[config.mk]
export PLATFORM = ihp-sg13g2
export DESIGN_NAME = shift_arbiter
export DESIGN_NICKNAME = d
export VERILOG_FILES = /design/src/rtl/shift_arbiter.sv
export SDC_FILE = /design/constraint.sdc
export NUM_CORES = 1
export LEC_CHECK = 0
export ABC_AREA = 1
export BUFFER_PORTS_ARGS = -buffer_cell sg13g2_buf_4
export CORE_UTILIZATION = 48
export CTS_BUF_LIST = sg13g2_buf_4
export DETAILED_ROUTE_END_ITERATION = 8
export GPL_ROUTABILITY_DRIVEN = 0
export PLACE_DENSITY = 0.84
export SETUP_SLACK_MARGIN = 0.02
export SLEW_MARGIN = 40
export SYNTH_ARGS = -nofsm -noshare
export SYNTH_HDL_FRONTEND = slang
export SYNTH_SLANG_ARGS = --single-unit
[constraint.sdc]
create_clock -name clk -period 0.9 [get_ports clk]
set_input_delay 0.18 -clock clk [delete_from_list [all_inputs] [get_ports clk]]
set_output_delay 0.18 -clock clk [all_outputs]
set_load 0.05 [all_outputs]
[src/rtl/shift_arbiter.sv]
// Round-robin arbiter sharing one 8-bit left barrel shifter between two requesters.
// Amounts 8..15 are applied as three passes: amt[2:0], then 4, then 4.
module barrel_shifter (
  input  logic [7:0] i_data,
  input  logic [2:0] i_shamt,
  output logic [7:0] o_data
);
  logic [7:0] w_s1;
  logic [7:0] w_s2;

  assign w_s1   = i_shamt[0] ? {i_data[6:0], 1'b0} : i_data;
  assign w_s2   = i_shamt[1] ? {w_s1[5:0], 2'b00}  : w_s1;
  assign o_data = i_shamt[2] ? {w_s2[3:0], 4'h0}   : w_s2;
endmodule

module shift_arbiter #(
  parameter int   DATA_W    = 8,
  parameter int   AMT_W     = 4,
  parameter logic PRIO_INIT = 1'b0
) (
  input  logic              clk,
  input  logic              rst_n,
  input  logic              req0_valid,
  output logic              req0_ready,
  input  logic [DATA_W-1:0] req0_data,
  input  logic [AMT_W-1:0]  req0_amt,
  input  logic              req1_valid,
  output logic              req1_ready,
  input  logic [DATA_W-1:0] req1_data,
  input  logic [AMT_W-1:0]  req1_amt,
  output logic              res_valid,
  input  logic              res_ready,
  output logic [DATA_W-1:0] res_data,
  output logic              res_id,
  output logic              busy
);
  typedef enum logic [1:0] {
    S_IDLE,
    S_SHIFT,
    S_OUT
  } state_t;

  state_t            r_state;
  state_t            w_next;
  logic [DATA_W-1:0] r_acc;
  logic [AMT_W-1:0]  r_amt;
  logic              r_id;
  logic              r_last;
  logic [1:0]        r_pass;

  logic              w_idle;
  logic              w_grant;
  logic              w_acc0;
  logic              w_acc1;
  logic              w_last_pass;
  logic [2:0]        w_mag;
  logic [DATA_W-1:0] w_shifted;

  assign w_idle  = (r_state == S_IDLE);
  // On a tie the requester not served last wins
  assign w_grant = (req0_valid && req1_valid) ? ~r_last : req1_valid;
  assign w_acc0  = w_idle && !w_grant && req0_valid;
  assign w_acc1  = w_idle &&  w_grant && req1_valid;

  assign w_mag       = (r_pass == 2'd0) ? r_amt[2:0] : 3'd4;
  assign w_last_pass = r_amt[3] ? (r_pass == 2'd2) : 1'b1;

  barrel_shifter u_bsh (
    .i_data  (r_acc),
    .i_shamt (w_mag),
    .o_data  (w_shifted)
  );

  always_ff @(posedge clk or negedge rst_n) begin
    if (!rst_n) r_state <= S_IDLE;
    else        r_state <= w_next;
  end

  always_comb begin
    w_next = r_state;
    unique case (r_state)
      S_IDLE:  if (w_acc0 || w_acc1) w_next = S_SHIFT;
      S_SHIFT: if (w_last_pass)      w_next = S_OUT;
      S_OUT:   if (res_ready)        w_next = S_IDLE;
      default: w_next = S_IDLE;
    endcase
  end

  always_comb begin
    req0_ready = w_acc0;
    req1_ready = w_acc1;
    res_valid  = (r_state == S_OUT);
    res_data   = r_acc;
    res_id     = r_id;
    busy       = !w_idle;
  end

  always_ff @(posedge clk or negedge rst_n) begin
    if (!rst_n) begin
      r_acc  <= '0;
      r_amt  <= '0;
      r_id   <= 1'b0;
      r_pass <= 2'd0;
      r_last <= ~PRIO_INIT;
    end else begin
      unique case (1'b1)
        w_acc0: begin
          r_acc  <= req0_data;
          r_amt  <= req0_amt;
          r_id   <= 1'b0;
          r_pass <= 2'd0;
        end
        w_acc1: begin
          r_acc  <= req1_data;
          r_amt  <= req1_amt;
          r_id   <= 1'b1;
          r_pass <= 2'd0;
        end
        (r_state == S_SHIFT): begin
          r_acc  <= w_shifted;
          r_pass <= r_pass + 2'd1;
        end
        (r_state == S_OUT && res_ready): r_last <= r_id;
        default: ;
      endcase
    end
  end
endmodule

==> run metrics, run 1 <==
final setup violation count 21; Max IR drop VDD 11.49 mV; RSZ-0062 raised after global routing true; buffer depth of the longest clock path 2; share of the synthesized area in compound gates (AO/OA/AOI/OAI) 0.09476; synthesis-to-finish area growth 64.36%; worst slew slack as a fraction of its limit 0.9054; Critical Setup Path Class reg -> reg; initial antenna violation count 0; Crit path required time 0.98 ns; die extent in x 101.5 um; global-route wire length before repair 9734 um; number of buffers inserted during clock tree synthesis 5; initial cell density of the core 0.4987; failing checks negative setup slack; multiplexer share of the synthesized area 0; total I/O pin count 42; hold buffers post-CTS 0; Layout Cell Area excl Fill 3489 um^2; number of DRC violations after detailed-routing iteration 0 243; count of warnings emitted by yosys 1; slew at the pin with the worst max-slew slack 0.2373 ns; proportion of layout cells with a drive suffix above 1 0.3704; sequential element share of the synthesized area 0.4154; pin count of the biggest net entering global routing 9; die boundary height 101.5 um; clock edge transition at the registers on the reported setup and hold paths 0.04 ns; Port Buf Inserts 41; series of cell instances along the critical path nor2_2 > nand3_1 > buf_2 > buf_8 > buf_2 > nand3_1 > nand3_1 > nor2_1 > nor2_1; RR Startpoint r_state[1]; placement row count 17; number of antenna diodes 0; post-synthesis area per instance 12.94 um^2; post-synthesis register bit count 18; total global routing overflow 0; maximum clock frequency 923.1 MHz; overall power consumption 0.005753 W; via count 1614; total routed wirelength 6986 um; number of distinct library cell variants in the gate-level netlist after synthesis 19; Leakage Power 86.72 nW; sort of element at the end of the critical path flip-flop; Core Area 4257 um^2; post-placement worst setup slack -0.1361 ns; simple-gate area share of the yosys netlist 0.4189; run status finished, violations left; cell at the slowest stage of the critical path sg13g2_dfrbpq_2; detail-routed via count per cell 5.978; Metal4 wire len 618 um; largest fanout of any net on the critical path 6; H-tree lvl count 2; CTS Root Buffer Type sg13g2_buf_4; largest family of logic cells by synthesized area simple AND/OR/NAND/NOR gates; Final ANT Viol Nets 0; data arrival time of the critical path 1.16 ns; minimum hold slack 0.1760 ns; end-of-flow core utilization 0.8197; logic depth of the worst register-to-register path 9; length of routed wiring on Metal2 3781 um; area of the multi-input gates 1170 um^2; post-detailed-placement half-perimeter wirelength 4478 um; final worst clock skew 0.007553 ns; syn nets 193; TritonCTS clock tree built; cell repeated most along the worst path sg13g2_nand3_1; combined flip-flop and latch cell area 889.1 um^2; Pre-antenna DRT Iters 4; number of max-fanout violations in the final report 0; insertion delay to the later sink of the worst-skew pair 0.20 ns; filler instances 147; critical path startpoint category flip-flop; number of clock sinks seen by CTS 18; area post-placement 3001 um^2; Die Footprint 10300 um^2; post-synthesis instance total 164; clock period minus final worst setup slack 1.083 ns; worst reg2reg endpoint res_data[5]; post-route worst setup slack -0.1834 ns; Reg2Reg Setup Slack -0.18 ns; share of the clock period used by the worst path 1.204; type of the tightest min-delay check in -> async; Syn Std Cell Area 2123 um^2; final-report hold violation count 0; area share of xor/xnor cells in the synthesized design 0.006838; wire length on Metal3 2578 um; cell area power density 1649 nW/um^2; Max Slew Vio Count 0; vias in the first global route 1407; maximum single-stage delay on the critical path 0.19 ns; routed wirelength normalized by instance count 25.87 um; Tapcells 0; drt drc 0; Max Cap Violations 0; global-route usage over all layers 0.08671; Final Net Count 298
==> worst max-delay path by stage <==
stage	end	from	slack (ns)	cells after the start
2_1_floorplan	res_data[7]	r_state[0]	-0.06	9
3_3_place_gp	res_data[5]	req0_valid	-0.08	9
6_report	res_data[5]	r_state[1]	-0.18	9
3_5_place_dp	r_amt[0]	req0_valid	-0.14	7
5_1_grt	res_data[0]	r_state[1]	-0.25	10
4_1_cts	res_data[5]	r_state[1]	-0.12	9
==> layer usage <==
layer | track usage | share of wire
Metal5 | 0 | 0.0011
Metal4 | 0.001879 | 0.088
Metal3 | 0.1039 | 0.37
Metal2 | 0.2644 | 0.54
==> placed cells by master (no fill, tap or decap), drive strengths merged <==
cell and count:
o21ai 8, nand2 40, nand3 28, nor2b 12, a22oi 7, xnor2 1, buf 105, inv 21
nor2 15, a21o 2, nor3 7, dfrbpq 18, a21oi 3, nand2b 3
==> report_power, final <==
part	internal [W]	switching, W	total (W)
Combinational	0.00150	0.00196	0.00346
Clock	0.000215	0.000213	0.000427
Sequential	0.00166	0.000208	0.00187
Total	0.00337	0.00239	0.00575
==> layout make-up <==
class | instances | area share
Timing Repair Buffer | 100 | 0.3484
Clock buffer | 5 | 0.02080
Clock inverter | 3 | 0.004680
Inverter | 18 | 0.03588
Multi-Input combinational cell | 126 | 0.3354
Sequential cell | 18 | 0.2548
==> cell usage after synthesis (all sizes together) <==
cell type  number  share of area
nor3            7          0.033
a21oi           3          0.013
nand2b          3          0.013
a22oi           7          0.036
nand2          40           0.14
inv            18          0.049
dfrbpq         18           0.42
nor2           15          0.060
buf             2          0.015
xnor2           1         0.0068
nand3          28           0.12
o21ai           8          0.034
a21o            2          0.012
nor2b          12          0.051
==> stage by stage <==
step / instances / TNS (ns)
2_1_floorplan: 164 / -0.2862
3_3_place_gp: 243 / -0.6627
3_5_place_dp: 243 / -1.442
4_1_cts: 263 / -1.361
5_1_grt: 270 / -3.891
6_report: 270 / -2.517
==> registers in the layout (all words and copies together) (netlist names) <==
name,count
r_last,1
r_amt,4
r_state,2
res_data,8
res_id,1
r_pass,2
==> worst max-delay path, delay by kind of cell, from the launching register on <==
kind,cells,cell delay [ns]
DFF,1,0.19
buffers and inverters,3,0.32
and+or+nand+nor,6,0.47
==> timing repair <==
action                                  in CTS  in global routing
endpoints found under the setup margin      18                 22
gates resized for setup                     20                 29
pin swaps                                    9                 12
setup buffers                               15                 12
==> kinds of logic (layout without fill, tap and decap cells) <==
| kind of cell | after synthesis | count (layout) |
|---|---|---|
| XOR/XNOR | 1 | 1 |
| AO/OA/AOI/OAI | 20 | 20 |
| flip-flops | 18 | 18 |
| AND/OR/NAND/NOR | 105 | 105 |
| buffers and inverters | 20 | 126 |
(Power assumes the default switching activity.)
==> run 2, diff against run 1 <==
--- a/config.mk
+++ b/config.mk
@@ -5,9 +5,9 @@
 export SDC_FILE = /design/constraint.sdc
 export NUM_CORES = 1
 export LEC_CHECK = 0
-export ABC_AREA = 1
+export ABC_AREA = 0
 export BUFFER_PORTS_ARGS = -buffer_cell sg13g2_buf_4
-export CORE_UTILIZATION = 48
+export CORE_UTILIZATION = 49
 export CTS_BUF_LIST = sg13g2_buf_4
 export DETAILED_ROUTE_END_ITERATION = 8
 export GPL_ROUTABILITY_DRIVEN = 0
==> run metrics, run 2 <==
number of antenna diodes 0; final worst clock skew 0.005233 ns; largest fanout of any net on the critical path 4; post-synthesis register bit count 18; routed wirelength normalized by instance count 28.04 um; number of clock sinks seen by CTS 18; flip-flop count of the largest register after layout 8; Tapcells 0; vias in the first global route 1532; maximum clock frequency 901.8 MHz; final setup violation count 20; syn nets 186; Switching Share 0.3913; die extent in x 102.4 um; wire length on Metal3 2626 um; proportion of layout cells with a drive suffix above 1 0.4242; type of the tightest min-delay check in -> reg; data arrival time of the critical path 1.17 ns; total routed wirelength 7402 um; hold buffers post-CTS 0; global-route usage over all layers 0.09125; Final Net Count 292; CTS Root Buffer Type sg13g2_buf_4; worst slew slack as a fraction of its limit 0.9243; number of max-fanout violations in the final report 0; count of warnings emitted by yosys 1; Pre-antenna DRT Iters 4; cell class contributing the biggest share of worst-path delay buffers and inverters; total global routing overflow 0; leading cell types by count after synthesis 21 x sg13g2_nand2_1, 18 x sg13g2_dfrbpq_1, 14 x sg13g2_inv_1, 11 x sg13g2_nand3_1; maximum single-stage delay on the critical path 0.20 ns; net switching power of the design 0.002258 W; slew at the pin with the worst max-slew slack 0.1898 ns; H-tree lvl count 2; Max Slew Vio Count 0; buffer depth of the longest clock path 2; Crit path required time 0.96 ns; Metal4 wire len 1194 um; Leakage Power 84.30 nW; internal power component 0.003514 W; run status finished, violations left; placed cell count 231; via count 1682; Max IR drop VDD 22.23 mV; initial cell density of the core 0.5197; total I/O pin count 42; final-report hold violation count 0; Final ANT Viol Nets 0; placement row count 17; worst path bufs/invs 3; post-route worst setup slack -0.2089 ns; Critical Setup Path Class reg -> reg; detail-routed via count per cell 6.371; RSZ-0062 raised after global routing true; commonest cells after routing, fill and taps aside 42 x sg13g2_buf_4, 37 x sg13g2_buf_1, 21 x sg13g2_buf_2; pin count of the biggest net entering global routing 9; post-synthesis instance total 157; biggest area contributors in the synthesized netlist sg13g2_dfrbpq_1 40%, sg13g2_nand2_1 6.8%, sg13g2_a221oi_1 4.6%, sg13g2_nand3_1 4.5%, sg13g2_a21o_1 4.0%; filler instances 131; global-route wire length before repair 10490 um; share of the clock period used by the worst path 1.232; post-synthesis area per instance 14.19 um^2; length of routed wiring on Metal2 3538 um; sort of element at the end of the critical path flip-flop; Synth top area share 0.3958; initial antenna violation count 0; number of standard cells in the final layout excluding fillers 264; number of distinct library cell variants in the gate-level netlist after synthesis 30; Port Buf Inserts 41; cell area power density 1593 nW/um^2; power share of the combinational group 0.598; sequential element share of the synthesized area 0.3958; Max Cap Violations 0; Clock power frac 0.073; Final TNS setup -2.985 ns; library cell with the largest summed area after synthesis sg13g2_dfrbpq_1; Syn Std Cell Area 2228 um^2; most common cell in the synthesized netlist sg13g2_nand2_1; number of buffers inserted during clock tree synthesis 5; number of DRC violations after detailed-routing iteration 0 170; clock edge transition at the registers on the reported setup and hold paths 0.04 ns; cell at the slowest stage of the critical path sg13g2_dfrbpq_2; critical path startpoint category flip-flop; most instantiated flip-flop cell in the synthesis netlist sg13g2_dfrbpq_1; insertion delay to the later sink of the worst-skew pair 0.19 ns; drt drc 0; clock period minus final worst setup slack 1.109 ns; post-detailed-placement half-perimeter wirelength 4746 um; die boundary height 102.4 um; Die Footprint 10490 um^2; failing checks negative setup slack; synthesis-to-finish area growth 62.62%; most common cell after layout, fill and taps aside sg13g2_buf_4; TritonCTS clock tree built; sequential share of power 0.330; Core Area 4287 um^2; series of cell instances along the critical path buf_2 > or2_1 > buf_8 > a221oi_1 > buf_1 > nand2_2 > a22oi_1
[run 2: repair_timing]
item,in CTS,in global routing
pin swaps,17,22
setup endpoints to repair,18,22
setup buffers,14,13
resized for setup,27,30
[run 2: final timing paths]
check	start	cells past startpoint	slack [ns]	endpoint
worst max register to register	r_pass[1]	7	-0.21	res_data[7]
worst min-delay path	res_ready	3	0.18	r_last
worst max-delay path	r_pass[1]	7	-0.21	res_data[7]
max in group asynchronous	rst_n	2	0.46	r_state[0]
min in group asynchronous	rst_n	1	0.19	r_amt[3]
worst min register to register	res_id	1	0.31	r_last
[run 2: cell families (layout without fill, tap and decap cells)]
| logic type | Yosys count | count (layout) | synth area share |
|---|---|---|---|
| muxes | 4 | 4 | 0.03258 |
| AOI/OAI and AO/OA | 38 | 38 | 0.1921 |
| buffers and inverters | 22 | 129 | 0.07249 |
| xor gates and xnor gates | 2 | 2 | 0.01303 |
| DFF | 18 | 18 | 0.3958 |
| and+or+nand+nor | 73 | 73 | 0.2940 |
[run 2: area by class of cell]
cell class	count	area (um^2)	share of cell area
flip-flops and latches	18	901.8	0.2489
clock inverters	3	16.33	0.004507
repair buffers	106	1277	0.3525
inverters	15	88.91	0.02454
multi-input cells	117	1266	0.3495
clock buffers	5	72.58	0.02003
[run 2: stage by stage]
| step | area [um^2] | util | setup WS, ns | hold WS, ns | total power [W] |
|---|---|---|---|---|---|
| after floorplan | 2277 | - | -0.1149 | 0.2770 | 0.003609 |
| after global placement | 3083 | 0.7190 | -0.1212 | 0.2847 | 0.004460 |
| after detailed placement | 3083 | 0.7190 | -0.1317 | 0.2947 | 0.004546 |
| after CTS | 3404 | 0.7939 | -0.1385 | 0.1611 | 0.005278 |
| after global routing | 3623 | 0.8451 | -0.2613 | 0.1799 | 0.006100 |
| final | 3623 | 0.8451 | -0.2089 | 0.1765 | 0.005772 |
[run 2: tightest hold or removal path, stage by stage]
cell and delay [ns]:
sg13g2_buf_4 0.06, sg13g2_nand2_2 0.04, sg13g2_o21ai_1 0.05
[run 2: power by group through the flow]
stage,Sequential [W],Combinational (W),Clock (W)
floorplan,0.00215,0.00146,0
global placement,0.00186,0.00260,0
detailed placement,0.00189,0.00266,0
CTS,0.00187,0.00298,0.000424
global route,0.00193,0.00371,0.000455
finish,0.00190,0.00345,0.000419
[run 2: routing by layer]
metal	vias to the layer above	share of wire	global-route usage
Metal5	-	0.0058	0
Metal4	6	0.16	0.005126
Metal2	740	0.48	0.2661
Metal1	781	-	-
Metal3	155	0.35	0.1158
==> run 3, diff against run 2 <==
--- a/config.mk
+++ b/config.mk
@@ -7,6 +7,7 @@
 export LEC_CHECK = 0
 export ABC_AREA = 0
 export BUFFER_PORTS_ARGS = -buffer_cell sg13g2_buf_4
+export CORE_MARGIN = 24
 export CORE_UTILIZATION = 49
 export CTS_BUF_LIST = sg13g2_buf_4
 export DETAILED_ROUTE_END_ITERATION = 8
==> run metrics, run 3 (same netlist as run 2, synthesis figures left out) <==
slew at the pin with the worst max-slew slack 0.2174 ns; total global routing overflow 0; Layout Cell Area excl Fill 3765 um^2; beginning of the worst hold path res_ready; overall power consumption 0.006075 W; buffer depth of the longest clock path 2; via count 1814; post-detailed-placement half-perimeter wirelength 5149 um; total I/O pin count 42; placement row count 17; maximum clock frequency 929.6 MHz; clock edge transition at the registers on the reported setup and hold paths 0.04 ns; minimum hold slack 0.1902 ns; global-route usage over all layers 0.07602; final-report hold violation count 0; cell class contributing the biggest share of worst-path delay simple AND/OR/NAND/NOR gates; insertion delay to the later sink of the worst-skew pair 0.19 ns; hold-critical path depth 3; initial antenna violation count 0; failing checks negative setup slack; CTS Root Buffer Type sg13g2_buf_4; Reg2Reg Setup Slack -0.18 ns; net switching power of the design 0.002399 W; RR Startpoint r_state[1]; worst reg2reg endpoint res_data[3]; commonest cells after routing, fill and taps aside 42 x sg13g2_buf_1, 41 x sg13g2_buf_4, 16 x sg13g2_buf_2; pin count of the biggest net entering global routing 9; number of buffers inserted during clock tree synthesis 5; data arrival time of the critical path 1.14 ns; Max Cap Violations 0; most common cell after layout, fill and taps aside sg13g2_buf_1; total routed wirelength 8590 um; internal power component 0.003676 W; worst hold endpoint r_last; die boundary height 115.4 um; power share of the combinational group 0.619; vias in the first global route 1626; final setup violation count 19; cell area power density 1614 nW/um^2; hold buffers post-CTS 0; Max IR drop VDD 17.11 mV; drt drc 0; Final ANT Viol Nets 0; sort of element at the end of the critical path flip-flop; detail-routed via count per cell 6.794; largest fanout of any net on the critical path 7; run status finished, violations left; Crit path required time 0.96 ns; post-route worst setup slack -0.1757 ns; initial cell density of the core 0.5160; flip-flop count of the largest register after layout 8; Die Footprint 13320 um^2; TritonCTS clock tree built; worst slew slack as a fraction of its limit 0.9133; H-tree lvl count 2; logic depth of the worst register-to-register path 7; Critical Path Start r_state[1]; RSZ-0062 raised after global routing true; proportion of layout cells with a drive suffix above 1 0.4232; Max Slew Vio Count 0; placed cell count 232; synthesis-to-finish area growth 68.97%; worst path bufs/invs 2; Clock power frac 0.067; number of DRC violations after detailed-routing iteration 0 278; Tapcells 0; area post-placement 3108 um^2; number of standard cells in the final layout excluding fillers 267; die extent in x 115.4 um; series of cell instances along the critical path nor2_2 > nand3_1 > buf_2 > buf_8 > and3_1 > a221oi_1 > a21oi_1; final worst clock skew 0.005752 ns; Port Buf Inserts 41; Switching Share 0.3950; global-route wire length before repair 11310 um; Pre-antenna DRT Iters 4; routed wirelength normalized by instance count 32.17 um; end-of-flow core utilization 0.8718; maximum single-stage delay on the critical path 0.21 ns; number of clock sinks seen by CTS 18; type of the tightest min-delay check in -> reg; cell at the slowest stage of the critical path sg13g2_dfrbpq_2; Core Area 4318 um^2; clock period minus final worst setup slack 1.076 ns; Final Net Count 296; Critical Setup Path Class reg -> reg; share of the clock period used by the worst path 1.195; number of max-fanout violations in the final report 0; number of antenna diodes 0; sequential share of power 0.314; critical path startpoint category flip-flop; Leakage Power 82.52 nW
==> run 3: cell count changes in the layout (fill, tap and decap cells not counted), moves of 2 or more <==
cell / previous run / this run
sg13g2_buf_2: 21 / 16
sg13g2_nand2_1: 13 / 10
sg13g2_buf_16: 1 / 3
sg13g2_buf_1: 37 / 42
sg13g2_nand2_2: 8 / 11
sg13g2_buf_8: 10 / 13
==> run 3: tightest hold or removal path, cell delays in order <==
cell and delay (ns):
sg13g2_buf_4 0.07, sg13g2_nand2_2 0.04, sg13g2_o21ai_1 0.06
==> run 3: area by class of cell <==
class	count	area, um^2
inverters	15	88.91
flip-flops and latches	18	899.9
fillers	120	553.4
clock inverters	2	10.89
repair buffers	110	1415
multi-input cells	117	1277
clock buffers	5	72.58
==> run 3: layer usage <==
| metal | wire [um] | track usage | vias up |
|---|---|---|---|
| Metal2 | 4162 | 0.2131 | 815 |
| Metal1 | - | - | 784 |
| Metal5 | 76 | 0 | - |
| Metal3 | 2884 | 0.09879 | 202 |
| Metal4 | 1467 | 0.006831 | 13 |
==> run 3: power by group through the flow <==
stage | sequential, W | clock, W | combinational [W]
3_5_place_dp | 0.00190 | 0 | 0.00271
6_report | 0.00191 | 0.000405 | 0.00376
5_1_grt | 0.00194 | 0.000451 | 0.00398
4_1_cts | 0.00188 | 0.000407 | 0.00318
3_3_place_gp | 0.00187 | 0 | 0.00262
2_1_floorplan | 0.00215 | 0 | 0.00146
==> run 3: per-stage QoR <==
step	setup slack, ns	TNS (ns)
2_1_floorplan	-0.1149	-0.7508
3_3_place_gp	-0.08159	-0.2626
3_5_place_dp	-0.1244	-0.7373
4_1_cts	-0.1042	-0.7199
5_1_grt	-0.2639	-3.238
6_report	-0.1757	-2.122
==> run 3: timing repair <==
action / CTS / global route
setup buffers: 19 / 12
resized for setup: 36 / 27
cloned: 0 / 0
pin swaps: 22 / 15
endpoints found under the hold margin: 0 / 0
endpoints found under the setup margin: 19 / 23
==> run 3: worst max-delay path by stage <==
stage | to | slack [ns] | cells after the start
floorplan | res_data[0] | -0.11 | 6
global placement | res_data[3] | -0.08 | 5
detailed placement | res_data[3] | -0.12 | 5
CTS | res_data[3] | -0.10 | 5
global route | res_data[3] | -0.26 | 7
finish | res_data[3] | -0.18 | 7
